==> config.mk <==
export PLATFORM = asap7
export DESIGN_NAME = demultiplexer_1to16_stream
export DESIGN_NICKNAME = d
export VERILOG_FILES = /design/src/rtl/demux_pkg.sv /design/src/rtl/demux_lane_reg.sv /design/src/rtl/demultiplexer_1to16_stream.sv
export SDC_FILE = /design/constraint.sdc
export NUM_CORES = 1
export LEC_CHECK = 0
export BUFFER_PORTS_ARGS = -buffer_cell BUFx2_ASAP7_75t_R
export CORE_ASPECT_RATIO = 1.5
export CORE_MARGIN = 1.2
export CORE_UTILIZATION = 36
export CORNER = TC
export CTS_BUF_LIST = BUFx2_ASAP7_75t_R
export DETAILED_ROUTE_END_ITERATION = 8
export PLACE_DENSITY = 0.57
export SLEW_MARGIN = 20
export SYNTH_ARGS = -nofsm -noshare
export SYNTH_HDL_FRONTEND = slang
export SYNTH_SLANG_ARGS = --single-unit
export TNS_END_PERCENT = 10
==> constraint.sdc <==
# times in ps, capacitances in fF
create_clock -name clk -period 480 [get_ports clk]
set_clock_uncertainty 10 [all_clocks]
set_input_delay 0 -clock clk [delete_from_list [all_inputs] [get_ports clk]]
set_output_delay 0 -clock clk [all_outputs]
set_load 1 [all_outputs]
==> src/rtl/demux_pkg.sv <==
// rtl/demux_pkg.sv - shared lane-count constants and lane select type for the 1-to-16 stream demux
package demux_pkg;
    localparam int NUM_LANES = 16;
    localparam int SEL_W     = 4;

    typedef logic [SEL_W-1:0] lane_sel_t;
endpackage

==> src/rtl/demux_lane_reg.sv <==
// rtl/demux_lane_reg.sv - one-entry output register slice with valid/ready handshake
module demux_lane_reg #(
    parameter int M = 8
) (
    input  logic         clk,
    input  logic         rst,
    input  logic         i_load,
    input  logic [M-1:0] i_data,
    input  logic         i_ready,
    output logic [M-1:0] o_data,
    output logic         o_valid
);
    logic [M-1:0] r_data;
    logic         r_valid;

    // A load wins over a drain so a same-cycle drain+refill keeps the lane full without a bubble.
    always_ff @(posedge clk or posedge rst) begin
        if (rst) begin
            r_data  <= '0;
            r_valid <= 1'b0;
        end else if (i_load) begin
            r_data  <= i_data;
            r_valid <= 1'b1;
        end else if (i_ready) begin
            r_valid <= 1'b0;
        end
    end

    assign o_data  = r_data;
    assign o_valid = r_valid;
endmodule

==> src/rtl/demultiplexer_1to16_stream.sv <==
// rtl/demultiplexer_1to16_stream.sv - streaming 1-to-16 demux with explicit or round-robin lane select
module demultiplexer_1to16_stream
    import demux_pkg::*;
#(
    parameter int M = 8
) (
    input  logic                   clk,
    input  logic                   rst,
    input  logic [M-1:0]           in_data,
    input  logic                   in_valid,
    output logic                   in_ready,
    input  logic                   sel_mode,
    input  logic [SEL_W-1:0]       in_sel,
    input  logic                   ptr_clr,
    output logic [NUM_LANES*M-1:0] out_data,
    output logic [NUM_LANES-1:0]   out_valid,
    input  logic [NUM_LANES-1:0]   out_ready,
    output logic [SEL_W-1:0]       ptr,
    output logic                   frame_done
);
    lane_sel_t              r_ptr;
    logic                   r_frame_done;
    lane_sel_t              w_target;
    logic                   w_accept;
    logic                   w_auto_accept;
    logic [NUM_LANES-1:0]   w_load;
    logic [NUM_LANES-1:0]   w_lane_valid;

    assign w_target = sel_mode ? r_ptr : lane_sel_t'(in_sel);

    // Combinational out_ready -> in_ready path lets a full lane accept while it drains.
    assign in_ready      = !w_lane_valid[w_target] || out_ready[w_target];
    assign w_accept      = in_valid && in_ready;
    assign w_auto_accept = w_accept && sel_mode;

    genvar k;
    generate
        for (k = 0; k < NUM_LANES; k++) begin : g_lane
            assign w_load[k] = w_accept && (w_target == lane_sel_t'(k));

            demux_lane_reg #(.M(M)) u_lane (
                .clk     (clk),
                .rst     (rst),
                .i_load  (w_load[k]),
                .i_data  (in_data),
                .i_ready (out_ready[k]),
                .o_data  (out_data[k*M +: M]),
                .o_valid (w_lane_valid[k])
            );
        end
    endgenerate

    // Clear beats increment; the element accepted this cycle still lands on the old pointer lane.
    always_ff @(posedge clk or posedge rst) begin
        if (rst) begin
            r_ptr        <= '0;
            r_frame_done <= 1'b0;
        end else begin
            r_frame_done <= w_auto_accept && !ptr_clr &&
                            (r_ptr == lane_sel_t'(NUM_LANES - 1));
            if (ptr_clr) begin
                r_ptr <= '0;
            end else if (w_auto_accept) begin
                r_ptr <= r_ptr + 1'b1;
            end
        end
    end

    assign out_valid  = w_lane_valid;
    assign ptr        = r_ptr;
    assign frame_done = r_frame_done;
endmodule

==> results of run 1 <==
## final timing paths
| path | start | end | cells past startpoint |
|---|---|---|---|
| max in group asynchronous | rst | g_lane[14].u_lane.o_data[3] | 8 |
| min in group asynchronous | rst | g_lane[12].u_lane.o_data[0] | 8 |
| setup / recovery | ptr[0] | g_lane[9].u_lane.o_data[7] | 9 |
| hold reg to reg | g_lane[13].u_lane.o_data[5] | g_lane[13].u_lane.o_data[5] | 1 |
| hold / removal | in_data[7] | g_lane[0].u_lane.o_data[7] | 5 |
| setup reg to reg | ptr[0] | g_lane[9].u_lane.o_data[7] | 9 |
## metrics by stage
stage                     cells  hold slack, ps  utilization  setup slack [ps]  area [sq um]
final                      1450            7.76        0.462              18.5           153
after global routing       1450            1.15        0.462              10.5           153
after CTS                  1446           0.900        0.461              21.3           152
after detailed placement   1276            6.04        0.424              30.4           140
after global placement     1276            5.48        0.424              36.9           140
after floorplan             996           -13.2            -              66.1           128
## placed cells by master (no fill, tap or decap), types with 3 or more instances in the layout
master / netlist / routed
BUFx2: 64 / 339
INVx1: 170 / 169
DFFASRHQNx1: 149 / 149
TIEHIx1: 1 / 149
AND4x1: 136 / 136
AOI21x1: 131 / 131
BUFx3: 7 / 22
OR3x1: 19 / 19
OA21x2: 18 / 18
NAND2x1: 14 / 14
AND3x1: 14 / 14
AO21x1: 14 / 14
OAI21x1: 12 / 12
AND2x2: 11 / 11
AO32x1: 10 / 10
OR4x1: 9 / 9
INVx2: 0 / 8
NAND3x1: 6 / 6
BUFx6f: 19 / 6
INVx4: 1 / 5
AO221x1: 5 / 5
NAND3x2: 5 / 5
NOR2x1: 4 / 4
INVx3: 2 / 3
AO31x2: 3 / 3
AOI211x1: 3 / 3
OA31x2: 3 / 3
OR5x1: 3 / 3
## power by group through the flow
stage	registers [W]	logic [W]	clock network [W]
2_1_floorplan	0.000503	0.000188	0
3_3_place_gp	0.000514	0.000291	0
3_5_place_dp	0.000514	0.000293	0
4_1_cts	0.000501	0.000311	0.000195
5_1_grt	0.000506	0.000329	0.000205
6_report	0.000500	0.000307	0.000191
## area by class of cell
cell class	count	area, sq um
inverter	173	7.71
clock buffer	17	1.24
tie	149	6.52
multi-input combinational	433	48.4
fill	1838	177
tap	164	4.78
clock inverter	15	1.12
sequential	149	56.5
timing repair buffer	350	26.3
## timing repair
action                                 4_1_cts  5_1_grt
setup buffers                                0        2
hold buffers                               138        2
gates resized for setup                      0        0
endpoints found under the hold margin      270        3
setup endpoints to repair                    0        1
## state kept, by name, summed over array words and instances, names as in the netlist
name	count
frame_done	1
g_lane.u_lane.o_data	128
g_lane.u_lane.o_valid	16
ptr	4
## metal layers
metal,GRT usage,up-vias
M1,-,3595
M2,0.205,5526
M3,0.204,629
M4,0.0264,124
M5,0.0271,0
M6,0,0
M7,0,-
## worst min-delay path, delay by kind of cell
| family | cells | cell delay (ps) |
|---|---|---|
| AOI/OAI and AO/OA | 1 | 8 |
| buffers and inverters | 3 | 64 |
| and+or+nand+nor | 1 | 30 |
## cells by family after synthesis
kind of cell	share of synthesized area
buffers and inverters	0.133
AND/OR/NAND/NOR	0.194
flip-flops	0.467
AO/OA/AOI/OAI	0.206
other	0.000361
==> metrics, run 1 <==
fin crit period roughly 460 ps; YS warnings 1; top post-synthesis cells by count 170 x INVx1, 149 x DFFASRHQNx1, 136 x AND4x1, 131 x AOI21x1, 64 x BUFx2; CTS Buf Count 17; Slew headroom 0.320; # diodes 0; DP Wirelength roughly 2.4 mm; Top Metal Used M5; M3 WL ~1.8 mm; P per Cell Area approximately 6500 mW/mm^2; total gr overflow 0; slowest stage delay, CP just under 80 ps; Primary FF master, synth DFFASRHQNx1; DRC 0; class of the worst hold path in -> reg; clock latency on the worst-skew pair 91 ps; full die area between 400 and 500 sq um; die height 24.9 microns; critical setup path kind reg -> reg; largest area contributor in the netlist DFFASRHQNx1; Synth cell types 39; Max Fclk between 2000 and 2500 MHz; CTS tree built; Worst Setup Start Kind flop; IO buf count between 150 and 200; Async SR Flop Fraction 1.00; syn avg cell area roughly 0.14 sq um; Tot GR Track Use 0.0952; Peak supply drop around 2700 uV; Bufs and invs on worst path 2; core area between 300 and 400 sq um; Net Sw Frac 0.371; leakage between 100 and 150 nW; slack of the worst reg-to-reg path 19 ps; actual slew at the worst max-slew pin 218 ps; clock power share 0.191; Pint roughly 0.00063 W; CP max stage cell DFFASRHQNx1; RSZ-0062 raised after global routing no; outcome complete, no violations; period utilization 0.961; Post-Synthesis Cell Area ~120 sq um; layout net count 1306; routed vias approximately 9.9k; maximum number of pins on one net before global-route repair 62; synth-to-layout area growth 26.0%; CTS Sinks 149; max-slew violation count 0; WL M2 1.23 mm; Routed WL ~3.4 mm; vias in the first global route 9051; Placement Rows slightly above 80; largest cells by area after synthesis DFFASRHQNx1 47%, AOI21x1 13%, AND4x1 11%; TNS Setup 0 ps; clock buffer depth 2; first-pass GRT wire length 5.14 mm; CP arrival 534 ps; Synth top area share 0.467; most frequent cell after synthesis INVx1; Syn Inst Count approximately 850; antenna-violating nets left 0; M4 WL roughly 270 microns; maxcap violations 0; Die W roughly 17 microns; final setup violation count 0; FF+latch count, synth between 100 and 150; 1st-iter DRT viols ~210; DR WL/cell between 2 and 2.5 microns; Design Power 0.000999 W; dominant delay contributor by cell family on the critical path simple AND/OR/NAND/NOR gates; Ports around 180; Critical Path End Type flop; Worst Path Max Fanout 45; Seq pwr share 0.501; Vias/cell 6.81; clock slew at reported path FFs 43 ps; required time of the critical path about 550 ps; share of cells above drive strength 1 0.338; Initial Util 0.367; 1st-pass router iterations 4; Clock H-tree levels 4; root buf cell BUFx2; net switching power around 0.00037 W; Gate power share 0.308; Seq/Total Area, Yosys 0.467; Final Hold Violating Endpoints 0; routability cong. just under 0.6; crit-path cells INVx4, NAND2x1, AO21x1, AOI211x1, OR4x1, OA31x2, BUFx6f, NAND3x1, AOI21x1
Power figures use the tool's default switching activity.
==> run 2, diff against run 1 <==
Settings changed: ABC_AREA set to 1, PLACE_DENSITY 0.57 to 0.58.
==> run 2 against run 1 <==
  * Power up 13%
  * Global-route usage down 0.78 points
  * Clock-buffer cell count up 1
  * Largest cell class unchanged
  * Highest routed layer unchanged
==> metrics, run 2 <==
outcome complete, no violations; DRC 0 (unchanged); required time of the critical path 542 ps (-11 ps); max FFs per register 128 (unchanged); core area 306 sq um (-7.1%); clock latency on the worst-skew pair 90 ps (about the same); CP arrival 509 ps (-25 ps); Post-Synthesis Cell Area 113 sq um (-6.9%); Critical Path End Type flop; fin crit period 447 ps (-14.2 ps); Top cell by count, worst path OAI21x1; Worst Path Max Fanout 17 (-62%); area of the multi-input gates 43.4 sq um (-10%); register area 56.5 sq um (unchanged); Die W 16.8 microns (-3.0%); YS warnings 1 (unchanged); most frequent cell after synthesis OAI21x1; clock slew at reported path FFs 45 ps (about the same); Synth cell types 20 (-49%); maxcap violations 0 (unchanged); Seq/Total Area, Yosys 0.501 (+0.0344); Placement Rows 79 (-3.7%); total gr overflow 0 (unchanged); Vias/cell 5.81 (-15%); Layout Cells excl Fill 1454 (+0.28%); top post-synthesis cells by count 176 x OAI21x1, 170 x INVx1, 149 x DFFASRHQNx1, 130 x NAND2x1, 33 x AOI21x1; critical setup path kind reg -> reg; 1st-iter DRT viols 98 (-53%); Max Fclk 2240 MHz (+3.2%); CP max stage cell DFFASRHQNx1; root buf cell BUFx2; TNS Setup 0 ps (unchanged); Syn Inst Count 777 (-8.4%); slowest stage delay, CP 88 ps (+11 ps); vias in the first global route 7871 (-13%); P per Cell Area 7540 mW/mm^2 (+15%); syn avg cell area 0.145 sq um (+1.6%); Cells after DPL 1236 (-3.1%); first-pass GRT wire length 4.37 mm (-15%); Pint 0.000692 W (+10%); Net Sw Frac 0.390 (+0.0185); die height 24.1 microns (-3.2%); routability cong. 0.524 (-12%); largest area contributor in the netlist DFFASRHQNx1; IO buf count 182 (unchanged); crit-path cells NOR2x1, OAI21x1, AOI21x1, OAI21x1, NAND2x1, NOR2x1, AOI21x1, BUFx3, NAND2x2, NAND2x1, OAI21x1, BUFx2; class of the worst hold path in -> reg; largest cells by area after synthesis DFFASRHQNx1 50%, OAI21x1 18%, NAND2x1 10%; clock buffer depth 2 (unchanged); Tot GR Track Use 0.0873 (-0.00784); Initial Util 0.368 (+0.00112); Clock H-tree levels 4 (unchanged); actual slew at the worst max-slew pin 214 ps (-3.72 ps); CTS tree built; Ports 183 (unchanged); max-slew violation count 0 (unchanged); net switching power 0.000442 W (+19%); Final Hold Violating Endpoints 0 (unchanged); CTS Sinks 149 (unchanged); Primary FF master, synth DFFASRHQNx1; layout net count 1316 (+0.77%); CTS Buf Count 17 (unchanged); DP Wirelength 2.05 mm (-15%); 1st-pass router iterations 4 (unchanged); synth-to-layout area growth 33.4%; FF+latch count, synth 149 (unchanged); Gate power share 0.426 (+0.118); commonest non-fill, non-tap cell in the layout BUFx2; leakage 100 nW (-11%); commonest non-fill, non-tap cells in the layout 379 x BUFx2, 176 x OAI21x1, 169 x INVx1; final setup violation count 0 (unchanged); Seq pwr share 0.407 (-0.094); DR WL/cell 1.98 microns (-16%); clock power share 0.167 (-0.024); RSZ-0062 raised after global routing no; Async SR Flop Fraction 1.00 (unchanged); Routed WL 2.87 mm (-16%); # diodes 0 (unchanged); Filler cells 1739 (-5.4%); Synth top area share 0.501 (+0.0344); antenna-violating nets left 0 (unchanged); period utilization 0.932 (-0.0296); full die area 406 sq um (-6.1%); Worst Setup Start Kind flop; maximum number of pins on one net before global-route repair 76 (+23%); Slew headroom 0.332 (+0.0116); routed vias 8449 (-14%); share of cells above drive strength 1 0.362 (+0.0236); Peak supply drop 2180 uV (-19%)
[run 2: changes by cell type in the layout (fill, tap and decap cells not counted), sizes merged, moves of 10 or more]
cell and delta:
AND4 -135, NAND2 +142, AND3 -13, BUF +37
OR3 -19, OAI21 +164, AO21 -13, NAND3 -10
AOI21 -98, NOR2 +12, AO32 -10, OA21 -18
[run 2: worst paths after layout]
kind	cells after the start	slack, ps	endpoint	start
setup / recovery	12	33	g_lane[7].u_lane.o_data[2]	ptr[0]
hold / removal	7	7	g_lane[15].u_lane.o_data[4]	in_data[4]
setup reg to reg	12	33	g_lane[7].u_lane.o_data[2]	ptr[0]
hold reg to reg	3	59	g_lane[11].u_lane.o_data[1]	g_lane[11].u_lane.o_data[1]
max in group asynchronous	9	343	g_lane[10].u_lane.o_valid	rst
min in group asynchronous	9	23	g_lane[7].u_lane.o_valid	rst
[run 2: kinds of logic (layout without fill, tap and decap cells)]
kind of cell	Yosys count	in the layout	synth area share
AOI/OAI and AO/OA	210	210	0.217
buffers and inverters	220	591	0.114
DFF	149	149	0.501
other	1	149	0.000388
and+or+nand+nor	197	197	0.168
[run 2: worst max-delay path, delay by kind of cell, from the launching register on]
family                 cells  cell delay, ps
AO/OA/AOI/OAI              5              86
flip-flops                 1              88
buffers and inverters      2              61
AND/OR/NAND/NOR            5             173
[run 2: cell type report]
| type | instances | area share |
|---|---|---|
| tap | 158 | 0.0306 |
| sequential | 149 | 0.375 |
| inverter | 173 | 0.0509 |
| multi-input combinational | 407 | 0.289 |
| clock inverter | 14 | 0.00717 |
| clock buffer | 18 | 0.00872 |
| timing repair buffer | 386 | 0.195 |
| tie | 149 | 0.0433 |
[run 2: per-stage QoR]
step	hold slack [ps]	area (sq um)	utilization	setup slack (ps)	power [W]
CTS	0.0368	148	0.484	35.0	0.00114
global route	0.969	150	0.491	16.1	0.00119
finish	6.93	150	0.491	32.7	0.00113
detailed placement	7.14	134	0.437	51.5	0.000933
floorplan	-13.2	119	-	66.1	0.000781
global placement	6.78	133	0.434	57.5	0.000927
[run 2: power groups by stage]
stage          sequential (W)  combinational (W)  clock [W]
2_1_floorplan        0.000471           0.000310          0
3_3_place_gp         0.000473           0.000454          0
3_5_place_dp         0.000474           0.000459          0
4_1_cts              0.000462           0.000486   0.000194
5_1_grt              0.000466           0.000516   0.000205
6_report             0.000462           0.000483   0.000189
[run 2: metal layers]
layer / vias up / track usage / wire length [microns]
M1: 3199 / - / -
M6: 0 / 0 / 0
M5: 0 / 0.0310 / 115
M7: - / 0 / 0
M3: 418 / 0.180 / 1470
M4: 96 / 0.0268 / 206
M2: 4736 / 0.189 / 1080
[run 2: repair_timing]
| item | in CTS | in global routing |
|---|---|---|
| endpoints found under the setup margin | 0 | 0 |
| setup buffers | 0 | 0 |
| hold buffers | 161 | 19 |
| hold endpoints to repair | 192 | 60 |
==> run 3, diff against run 2 <==
Settings changed: HOLD_SLACK_MARGIN set to 2.0, REMOVE_ABC_BUFFERS set to 1.
==> run 3 against run 2 <==
  * Worst hold slack better by 4.5 ps
  * Critical path depth up 1
  * Flip-flop and latch count is the same
  * First-iteration DRC count fell by 32%
  * Clock-buffer cell count rose by 1
  * Via count decreased by 1.6%
  * Largest cell class unchanged
  * Register-to-register slack better by 5 ps
  * Setup slack better by 4.6 ps
  * Critical endpoint is now g_lane[7].u_lane.o_data[6]
  * Largest power group unchanged
  * Global-route usage decreased by 0.24 points
  * Wire length down 2.5%
==> metrics, run 3 (synthesis results as in run 2) <==
outcome complete, no violations; leakage 98.2 nW (-1.8%); share of cells above drive strength 1 0.353 (-0.00899); max FFs per register 128 (unchanged); fin crit period 443 ps (-4.59 ps); DP Wirelength 1.98 mm (-3.2%); Slew headroom 0.252 (-0.0796); CTS tree built; full die area 406 sq um (unchanged); actual slew at the worst max-slew pin 239 ps (+25.5 ps); CP arrival 507 ps (-2 ps); P per Cell Area 7540 mW/mm^2 (about the same); CP max stage cell DFFASRHQNx1; maximum number of pins on one net before global-route repair 78 (+2.6%); hold depth 8 (+1); CP Depth 13 (+1); Die W 16.8 microns (unchanged); IO buf count 182 (unchanged); critical setup path kind reg -> reg; Placement Rows 79 (unchanged); final setup violation count 0 (unchanged); Tot GR Track Use 0.0849 (-0.00245); Routed WL 2.80 mm (-2.5%); routability cong. 0.548 (+4.5%); Ports 183 (unchanged); Peak supply drop 2410 uV (+10%); total gr overflow 0 (unchanged); Top Usage Layer GRT M2; Final Hold Violating Endpoints 0 (unchanged); root buf cell BUFx2; clock slew at reported path FFs 38 ps (-7 ps); Min Hold Slack 11.5 ps (+4.53 ps); routing usage on M4 0.0272 (+0.000386); core area 306 sq um (unchanged); dominant delay contributor by cell family on the critical path simple AND/OR/NAND/NOR gates; M2 usage 0.190 (+0.00136); Clock H-tree levels 4 (unchanged); antenna-violating nets left 0 (unchanged); DRC 0 (unchanged); post-route setup slack 37.3 ps (+4.59 ps); crit-path cells INVx2, NAND2x1, AOI21x1, OAI21x1, AOI21x1, NOR2x1, NAND2x1, AOI21x1, BUFx10, NAND2x2, NAND2x1, OAI21x1, BUFx2; first-pass GRT wire length 4.25 mm (-2.8%); Critical Path End Type flop; Max Fclk 2260 MHz (+1.0%); required time of the critical path 544 ps (+2 ps); RSZ-0062 raised after global routing no; # diodes 0 (unchanged); routed vias 8312 (-1.6%); M3 WL 1.40 mm (-5.0%); DR WL/cell 1.95 microns (-1.3%); routing usage on M3 0.171 (-0.00890); 1st-iter DRT viols 67 (-32%); slowest stage delay, CP 89 ps (about the same); layout net count 1298 (-1.4%); clock buffer depth 2 (unchanged); commonest non-fill, non-tap cells in the layout 369 x BUFx2, 176 x OAI21x1, 169 x INVx1; 1st-pass router iterations 2 (-2); WL M2 1.11 mm (+2.3%); worst r2r path cells 13 (+1); Worst Setup Start Kind flop; commonest non-fill, non-tap cell in the layout BUFx2; cts hold-fix bufs 155 (-3.7%); TNS Setup 0 ps (unchanged); maxcap violations 0 (unchanged); Bufs and invs on worst path 3 (+1); Initial Util 0.368 (unchanged); CTS Buf Count 17 (unchanged); Worst Path Max Fanout 23 (+6); Vias/cell 5.79 (-0.39%); M4 WL 194 microns (-5.8%); vias in the first global route 7593 (-3.5%); period utilization 0.922 (-0.00956); synth-to-layout area growth 31.9%; Place WS 53.9 ps (+2.31 ps); class of the worst hold path in -> reg; CTS Sinks 149 (unchanged); max-slew violation count 0 (unchanged); clock latency on the worst-skew pair 90 ps (about the same); die height 24.1 microns (unchanged); Post CTS Setup Buffer Count 0 (unchanged)
==> run 3: cell types whose count changed in the layout (fill, tap and decap cells not counted), moves of 2 or more <==
cell / delta
BUFx6f: -6
BUFx2: -10
BUFx10: +2
INVx2: +4
INVx4: -2
BUFx3: -3
==> run 3: worst register-to-register path, stage by stage (launching register included) <==
cell and delay [ps]:
DFFASRHQNx1 89, INVx2 23, NAND2x1 37, AOI21x1 26, OAI21x1 13, AOI21x1 17, NOR2x1 13, NAND2x1 19
AOI21x1 14, BUFx10 34, NAND2x2 71, NAND2x1 31, OAI21x1 12, BUFx2 22
==> run 3: stage by stage <==
stage / std cells / area [sq um] / util / power [W]
after floorplan: 878 / 114 / - / 0.000772
after global placement: 1229 / 133 / 0.435 / 0.000927
after detailed placement: 1233 / 134 / 0.437 / 0.000931
after CTS: 1420 / 147 / 0.481 / 0.00113
after global routing: 1436 / 149 / 0.485 / 0.00118
final: 1436 / 149 / 0.485 / 0.00112
==> run 3: final timing paths <==
check                                               to  slack (ps)                        start
max in group asynchronous   g_lane[0].u_lane.o_data[5]         349                          rst
setup reg to reg            g_lane[7].u_lane.o_data[6]          37                       ptr[0]
hold / removal               g_lane[11].u_lane.o_valid          11                out_ready[11]
hold reg to reg            g_lane[10].u_lane.o_data[5]          59  g_lane[10].u_lane.o_data[5]
setup / recovery            g_lane[7].u_lane.o_data[6]          37                       ptr[0]
min in group asynchronous  g_lane[13].u_lane.o_data[0]          23                          rst
==> run 3: power breakdown <==
| group | internal [W] | leakage, nW | switching [W] |
|---|---|---|---|
| Clock | 0.0000479 | 2.11 | 0.000133 |
| Combinational | 0.000209 | 72.0 | 0.000269 |
| Sequential | 0.000431 | 24.0 | 0.0000305 |
==> run 3: final cells by class <==
| cell class | instances | area, sq um |
|---|---|---|
| flip-flops and latches | 149 | 56.5 |
| well taps | 158 | 4.61 |
| repair buffers | 368 | 27.8 |
| tie cells | 149 | 6.52 |
| inverters | 173 | 7.65 |
| clock inverters | 13 | 0.846 |
| multi-input cells | 407 | 43.4 |
| fillers | 1699 | 158 |
| clock buffers | 19 | 1.39 |
==> run 3: per-layer routing <==
metal,part of all wire,vias up
M7,0,-
M6,0,0
M5,0.037,0
M4,0.069,97
M3,0.50,383
M2,0.39,4669
M1,-,3163
